<file path="src/rtl/tiny_proc_pkg.sv">
// Shared constants for the tiny processor: program memory geometry, loader
// state encoding and the power-on LED program.
package tiny_proc_pkg;

  localparam int MEM_DEPTH = 16;
  localparam int ADDR_W    = 4;
  localparam int WORD_W    = 8;

  localparam logic [ADDR_W-1:0] LAST_ADDR = ADDR_W'(MEM_DEPTH - 1);

  typedef enum logic [2:0] {
    ST_IDLE  = 3'd0,
    ST_LOAD  = 3'd1,
    ST_CHECK = 3'd2,
    ST_DONE  = 3'd3,
    ST_ERR   = 3'd4
  } load_state_e;

  // LED walking pattern, then a jump back; unused words are zero.
  function automatic logic [WORD_W-1:0] default_word(input logic [ADDR_W-1:0] a);
    logic [WORD_W-1:0] w;
    case (a)
      4'd0:    w = 8'h81;
      4'd1:    w = 8'h82;
      4'd2:    w = 8'h84;
      4'd3:    w = 8'h88;
      4'd4:    w = 8'h84;
      4'd5:    w = 8'h82;
      4'd6:    w = 8'hA0;
      default: w = 8'h00;
    endcase
    return w;
  endfunction

endpackage

</file>
<file path="src/rtl/tiny_prog_ram.sv">
// 16x8 program store: one synchronous write port, one asynchronous read port,
// reset restores the default program.
module tiny_prog_ram
  import tiny_proc_pkg::*;
(
  input  logic              clock,
  input  logic              reset_p,
  input  logic              we,
  input  logic [ADDR_W-1:0] waddr,
  input  logic [WORD_W-1:0] wdata,
  input  logic [ADDR_W-1:0] raddr,
  output logic [WORD_W-1:0] rdata
);

  logic [WORD_W-1:0] mem [MEM_DEPTH];

  always_ff @(posedge clock or posedge reset_p) begin
    if (reset_p) begin
      for (int i = 0; i < MEM_DEPTH; i++) begin
        mem[i] <= default_word(ADDR_W'(i));
      end
    end else if (we) begin
      mem[waddr] <= wdata;
    end
  end

  assign rdata = mem[raddr];

endmodule

</file>
<file path="src/rtl/tiny_prog_loader.sv">
// Byte-stream program loader for the tiny processor; holds the CPU in reset
// while downloading. Optional trailing checksum byte: TINY_PROG_LOADER_CHECKSUM_EN.
module tiny_prog_loader
  import tiny_proc_pkg::*;
(
  input  logic              clock,
  input  logic              reset_p,
  input  logic              load_start,
  input  logic              in_valid,
  input  logic [WORD_W-1:0] in_data,
  output logic              in_ready,
  input  logic [ADDR_W-1:0] fetch_addr,
  output logic [WORD_W-1:0] fetch_data,
  output logic              cpu_reset_p,
  output logic              load_done,
  output logic              load_err
);

  load_state_e       state, state_nxt;
  logic [ADDR_W-1:0] addr, addr_nxt;
  logic [WORD_W-1:0] sum, sum_nxt;
  logic [WORD_W-1:0] sum_with_byte;
  logic              accept;
  logic              wr_en;

  // Handshake: a byte moves when in_valid && in_ready at the rising edge;
  // in_ready depends only on state, and a coincident load_start voids the byte.
  assign in_ready      = (state == ST_LOAD) || (state == ST_CHECK);
  assign accept        = in_valid && in_ready && !load_start;
  assign sum_with_byte = sum + in_data;

  always_ff @(posedge clock or posedge reset_p) begin
    if (reset_p) begin
      state <= ST_IDLE;
      addr  <= '0;
      sum   <= '0;
    end else begin
      state <= state_nxt;
      addr  <= addr_nxt;
      sum   <= sum_nxt;
    end
  end

  always_comb begin
    state_nxt = state;
    addr_nxt  = addr;
    sum_nxt   = sum;
    wr_en     = 1'b0;
    if (load_start) begin
      state_nxt = ST_LOAD;
      addr_nxt  = '0;
      sum_nxt   = '0;
    end else begin
      case (state)
        ST_LOAD: begin
          if (accept) begin
            wr_en    = 1'b1;
            addr_nxt = addr + 1'b1;
            sum_nxt  = sum_with_byte;
            if (addr == LAST_ADDR) begin
`ifdef TINY_PROG_LOADER_CHECKSUM_EN
              state_nxt = ST_CHECK;
`else
              state_nxt = ST_DONE;
`endif
            end
          end
        end
        ST_CHECK: begin
          if (accept) begin
            state_nxt = (sum_with_byte == '0) ? ST_DONE : ST_ERR;
          end
        end
        default: ;
      endcase
    end
  end

  assign cpu_reset_p = (state == ST_LOAD) || (state == ST_CHECK) || (state == ST_ERR);
  assign load_done   = (state == ST_DONE);
`ifdef TINY_PROG_LOADER_CHECKSUM_EN
  assign load_err    = (state == ST_ERR);
`else
  assign load_err    = 1'b0;
`endif

  tiny_prog_ram u_ram (
    .clock   (clock),
    .reset_p (reset_p),
    .we      (wr_en),
    .waddr   (addr),
    .wdata   (in_data),
    .raddr   (fetch_addr),
    .rdata   (fetch_data)
  );

endmodule

</file>
<file path="config.mk">
export PLATFORM = ihp-sg13g2
export DESIGN_NAME = tiny_prog_loader
export DESIGN_NICKNAME = d
export VERILOG_FILES = /design/src/rtl/tiny_proc_pkg.sv /design/src/rtl/tiny_prog_ram.sv /design/src/rtl/tiny_prog_loader.sv
export SDC_FILE = /design/constraint.sdc
export NUM_CORES = 1
export LEC_CHECK = 0
export BUFFER_PORTS_ARGS = -buffer_cell sg13g2_buf_2
export CAP_MARGIN = 20
export CORE_MARGIN = 20
export CORE_UTILIZATION = 50
export DETAILED_ROUTE_END_ITERATION = 10
export PLACE_DENSITY = 0.73
export SYNTH_ARGS = -nofsm -noshare
export SYNTH_HDL_FRONTEND = slang
export SYNTH_SLANG_ARGS = --single-unit
</file>
<file path="constraint.sdc">
create_clock -name clock -period 6.5 [get_ports clock]
set_input_delay 0.325 -clock clock [delete_from_list [all_inputs] [get_ports clock]]
set_output_delay 0.325 -clock clock [all_outputs]
set_load 0.1 [all_outputs]
</file>
==> out/qor.txt, run 1 <==
Worst Path Max Fanout: 7
Critical Path AT: 2060 ps
Syn avg cell area: 23.7 µm²
I/O pins: 28
Nets: 643
Final Max Slew Viols: 0
Starting density of the core: 51.9%
Routed Metal3 length: 9500 µm
N_diodes: 0
Clk sink count: 143
Commonest cells post-synth: dfrbpq_1, mux2_1, mux4_1
RSZ-0062 raised after global routing: no
Failing checks: fanout limit
Total GRT Usage: 7.51%
Design Area, Final: 14700 µm²
Drt wl/cell: 34.2 µm
Vias in the first global route: 4868
Port Buffers: 26
Tightest Pin Transition: 756 ps
Drt first pass iters: 4
DIE WIDTH: 200 µm
GPL Wtd Cong: 0.490
Syn nets: 559
Area of placed instances: 13100 µm²
Startpoint type of the worst setup path: input port
Site Rows: 41
Endpoint type of the worst setup path: primary output
ANT nets after route: 0
Share of cells above drive strength 1: 12.5%
Most common cell in the netlist: dfrbpq_1
Leakage: 748 nW
Synth unique cells: 34
DR iter-0 viols: 235
Cell taking the most area after synthesis: dfrbpq_1
WHS: 143 ps
# DRC: 0
Cell mode on critical path: buf_1
Fin. Hold Viols: 0
CTS tree: done
Skew-Pair Late Insertion Delay: 380 ps
Via count: 4464
Core box area: 24800 µm²
Via density: 6.98
Max Clk Rate: 420 MHz
CTS Hold Bufs: 0
Maxcap violations: 0
HP Class: in2reg
Share of the synthesized area in the top cell type: 54.5%
Global-route wire length before repair: 34100 µm
Critical Path, Cell by Cell: buf_2 -> buf_1 -> buf_1 -> buf_1 -> mux4_1 -> mux4_1 -> buf_2
Largest net degree at the start of global routing: 17
Ys flop type: dfrbpq_1
Yosys reg bits: 143
Resized cells post-CTS: 0
R2R depth: 6
# Taps: 0
CTS root buffer: buf_8
CP max-delay cell: buf_1
Total grt overflow: 0
Result of the run: complete, but fails checks
H-tree levels: 5
Crit path time final: 2380 ps
Worst EP required: 6170 ps
Synth warn: 1
Post-CTS setup buffer count: 0
PwrDens: 175 nW/µm²
Post-route insts no fill: 640
Worst VDD drop: 0.00101 V
Min-Delay Path Depth: 2
CTS buffer count: 49
Fin util: 59.2%
Sequential element share of the synthesized area: 54.5%
Clock Skew: 16.9 ps
CTS clock-pin slew for the worst setup and hold paths: 30 ps
Slew margin rel.: 69.9%
Placed cells: 576
Final number of setup-violating endpoints: 0
Full die area: 40100 µm²
Synth Instances: 543
Deepest clock path buffer count: 3
Metal2 wire length: 12000 µm
Highest routing layer actually used: Metal5
Synth top area cells: dfrbpq_1, mux2_1, mux4_1
Metal4 wire length: 396 µm
Tcrit/Tclk final: 36.6%
Die Y: 200 µm
Routed WL: 21900 µm
Worst path max stage delay: 370 ps
Setup Total Neg Slack: 0 ps
Hpwl dp: 15400 µm
Layout area overhead: 14.1%
Max-fanout violation count: 1
Critical path type: in2out
Mapped cell area: 12900 µm²
Initial antenna violation count: 0
==> flip-flops by register name, summed over array words and instances (netlist names) <==
signal	count
addr	4
state	3
u_ram.mem	128
sum	8
==> final cells by class <==
| cell class | count | area (µm²) |
|---|---|---|
| Clock buffer | 49 | 1500 |
| Clock inverter | 15 | 81.6 |
| Fill cell | 1162 | 10100 |
| Inverter | 17 | 105 |
| Multi-Input combinational cell | 328 | 5280 |
| Sequential cell | 143 | 7010 |
| Tie cell | 1 | 7.26 |
| Timing Repair Buffer | 87 | 679 |
==> worst max-delay path: cells and delay by family <==
family	cells	cell delay, ps
buffers and inverters	5	1230
multiplexers	2	510
==> path summary, 6_finish.rpt <==
path	slack, ps	start	to
setup / recovery	4120	fetch_addr[0]	fetch_data[6]
hold / removal	140	load_start	addr[2]
setup reg to reg	4480	state[0]	u_ram.mem[47]
hold reg to reg	280	u_ram.mem[90]	u_ram.mem[90]
max in group asynchronous	5200	reset_p	u_ram.mem[24]
min in group asynchronous	490	reset_p	u_ram.mem[82]
==> cell usage in the layout (no fill, tap or decap) <==
cell,instances
dfrbpq_1,143
mux2_1,114
buf_1,61
mux4_1,40
nand2_1,36
buf_8,33
nor2_1,32
inv_1,31
buf_2,26
o21ai_1,22
buf_16,16
xnor2_1,15
xor2_1,12
nand3_1,11
a21oi_1,11
and2_1,7
nor2b_1,4
a21o_1,4
nand3b_1,2
nor4_1,2
a22oi_1,2
or2_1,2
a221oi_1,2
nand4_1,2
inv_8,1
nor3_2,1
nor3_1,1
a21oi_2,1
mux2_2,1
or3_2,1
and4_1,1
nand2b_1,1
or3_1,1
tielo,1
==> report_power, final <==
part           switching [W]  internal (W)  total, W
sequential         0.0000286       0.00129   0.00132
clock               0.000321      0.000736   0.00106
combinational      0.0000989     0.0000950  0.000194
total               0.000449       0.00212   0.00257
==> cells by family (layout without fill, tap and decap cells) <==
family | after synthesis | after routing | synth area share (%)
other | 1 | 1 | 0.0565
DFF | 143 | 143 | 54.5
AOI/OAI and AO/OA | 42 | 42 | 3.23
and+or+nand+nor | 104 | 104 | 6.66
muxes | 155 | 155 | 28.1
buffers and inverters | 71 | 168 | 4.38
xor gates and xnor gates | 27 | 27 | 3.05
==> per-stage QoR <==
stage          worst slack [ps]  power (W)
2_1_floorplan              3530    0.00149
3_3_place_gp               4190    0.00151
3_5_place_dp               4150    0.00152
4_1_cts                    4110    0.00257
5_1_grt                    4030    0.00264
6_report                   4120    0.00257
==> metal layers <==
layer	vias to the layer above	GRT usage, %
Metal5	-	0
Metal4	4	0.0668
Metal3	67	11.8
Metal2	2135	19.0
Metal1	2258	-
Power figures use the tool's default switching activity.
==> run 2, diff against run 1 <==
==> constraint.sdc (replaced) <==
create_clock -name clock -period 2.4 [get_ports clock]
set_input_delay 0.12 -clock clock [delete_from_list [all_inputs] [get_ports clock]]
set_output_delay 0.12 -clock clock [all_outputs]
set_load 0.1 [all_outputs]
==> run 2 against run 1 <==
Net effect: the flow still finishes with violations (fanout limit); sequential share of layout area shrank 0.51 points; register-to-register slack worse by 3900 ps; flip-flop and latch count is the same; first-iteration DRC count shrank 18%; final cell count grew 2.7%; count of clock-buffer cells in the layout stayed put; global-route usage about the same; via count increased by 1.0%.
==> out/qor.txt, run 2 (synthesis gave the netlist of run 1 again) <==
Result of the run: complete, but fails checks
Failing checks: fanout limit
PwrDens: 470 nW/µm²
Worst VDD drop: 0.00557 V
Via density: 6.86
Setup Total Neg Slack: 0 ps
CP max-delay cell: nand2_1
# Taps: 0
Endpoint type of the worst setup path: register
H-tree levels: 5
Critical Path AT: 2050 ps
Clock Skew: 5.12 ps
Resized cells post-CTS: 0
DIE WIDTH: 200 µm
Filler Cell Count: 1194
Worst Path Max Fanout: 8
Nets: 660
N_diodes: 0
Port Buffers: 26
Vias in the first global route: 4988
Drt wl/cell: 33.4 µm
Full die area: 40100 µm²
Total grt overflow: 0
Clk sink count: 143
Initial antenna violation count: 0
Reg with most FFs: u_ram.mem
CTS clock-pin slew for the worst setup and hold paths: 30 ps
Largest register FFs: 128
R2r endpoint: u_ram.mem[62]
I/O pins: 28
Hpwl dp: 16000 µm
Core box area: 24800 µm²
Max-fanout violation count: 1
Startpoint type of the worst setup path: register
R2R depth: 7
CTS root buffer: buf_8
Skew-Pair Late Insertion Delay: 370 ps
Global-route wire length before repair: 34600 µm
CTS tree: done
CP bufs+invs: 1
Leakage: 734 nW
Critical Path, Cell by Cell: inv_8 -> nor2_1 -> nand3b_1 -> nor3_2 -> nor2b_1 -> nand2_1 -> mux2_1
Metal4 wire length: 271 µm
Top Registers: u_ram.mem: 128 flops, sum: 8 flops, addr: 4 flops
Site Rows: 41
Largest net degree at the start of global routing: 17
Final number of setup-violating endpoints: 0
Worst path max stage delay: 410 ps
Starting density of the core: 51.9%
Die Y: 200 µm
Layout area overhead: 15.3%
Commonest non-fill, non-tap cells in the layout: dfrbpq_1, mux2_1, buf_1
Maxcap violations: 0
Share of cells above drive strength 1: 12.8%
ANT nets after route: 0
Max Clk Rate: 552 MHz
Routed Metal3 length: 10000 µm
Post-Place Setup Slack: 645 ps
Slew margin rel.: 80.2%
Worst reg2reg setup slack: 590 ps
# DRC: 0
Crit path time final: 1810 ps
Final Max Slew Viols: 0
Worst R2R Start: state[0]
Via count: 4510
Drt first pass iters: 4
Most common cell after layout, fill and taps aside: dfrbpq_1
Worst EP required: 2640 ps
Metal2 wire length: 11700 µm
Deepest clock path buffer count: 3
HP Class: in2async
DR iter-0 viols: 192
CTS buffer count: 49
Total GRT Usage: 7.54%
GPL Wtd Cong: 0.481
Tightest Pin Transition: 495 ps
Fin. Hold Viols: 0
Critical path type: reg2reg
Crit path max-delay family: simple AND/OR/NAND/NOR gates
Routed WL: 22000 µm
Tcrit/Tclk final: 75.5%
RSZ-0062 raised after global routing: no
Setup WS post-layout: 589 ps
-- run 2: cell types whose count changed in the layout (fill, tap and decap cells not counted), sizes merged --
cell	change
buf	+14
dlygate4sd3	+3
-- run 2: worst max-delay path by stage --
stage | from | to | slack (ps) | depth (start not counted)
after global routing | state[0] | u_ram.mem[62] | 480 | 7
after CTS | state[0] | u_ram.mem[62] | 620 | 7
after floorplan | reset_p | addr[0] | 830 | 1
after global placement | state[0] | u_ram.mem[92] | 730 | 8
final | state[0] | u_ram.mem[62] | 590 | 7
after detailed placement | state[0] | u_ram.mem[62] | 650 | 7
-- run 2: layout make-up --
cell class / instances / area, µm² / share of cell area [%]
flip-flops and latches: 143 / 7010 / 47.3
multi-input cells: 328 / 5280 / 35.6
clock buffers: 49 / 1500 / 10.2
repair buffers: 104 / 835 / 5.63
inverters: 17 / 107 / 0.723
clock inverters: 15 / 81.6 / 0.551
tie cells: 1 / 7.26 / 0.0490
-- run 2: what timing repair did --
item                       in CTS  in global routing
hold buffers                    3                  0
setup buffers                   0                  0
setup endpoints to repair       0                  0
hold endpoints to repair        6                  0
-- run 2: worst register-to-register path: cells and delay by family, from the launching register on --
kind / cells / stage delay (ps)
mux: 1 / 220
buf+inv: 1 / 50
flops: 1 / 270
simple gates: 5 / 1150
-- run 2: report_power, final --
part	switching, W	internal [W]
clock	0.000863	0.00199
sequential	0.0000782	0.00349
combinational	0.000279	0.000262
total	0.00122	0.00575
-- run 2: per-stage QoR --
step,util (%),hold slack (ps),cells,total power (W),instance area (µm²)
after global routing,59.8,11.2,657,0.00714,14800
after CTS,59.8,11.8,657,0.00699,14800
after global placement,53.2,272,590,0.00411,13200
after detailed placement,53.2,278,590,0.00413,13200
after floorplan,-,240,543,0.00401,12900
final,59.8,27.5,657,0.00697,14800
-- run 2: layer usage --
metal	part of all wire [%]	track usage, %	vias up
Metal5	0	0	-
Metal4	1.2	0.0223	0
Metal3	46	12.6	46
Metal2	53	18.1	2171
Metal1	-	-	2293
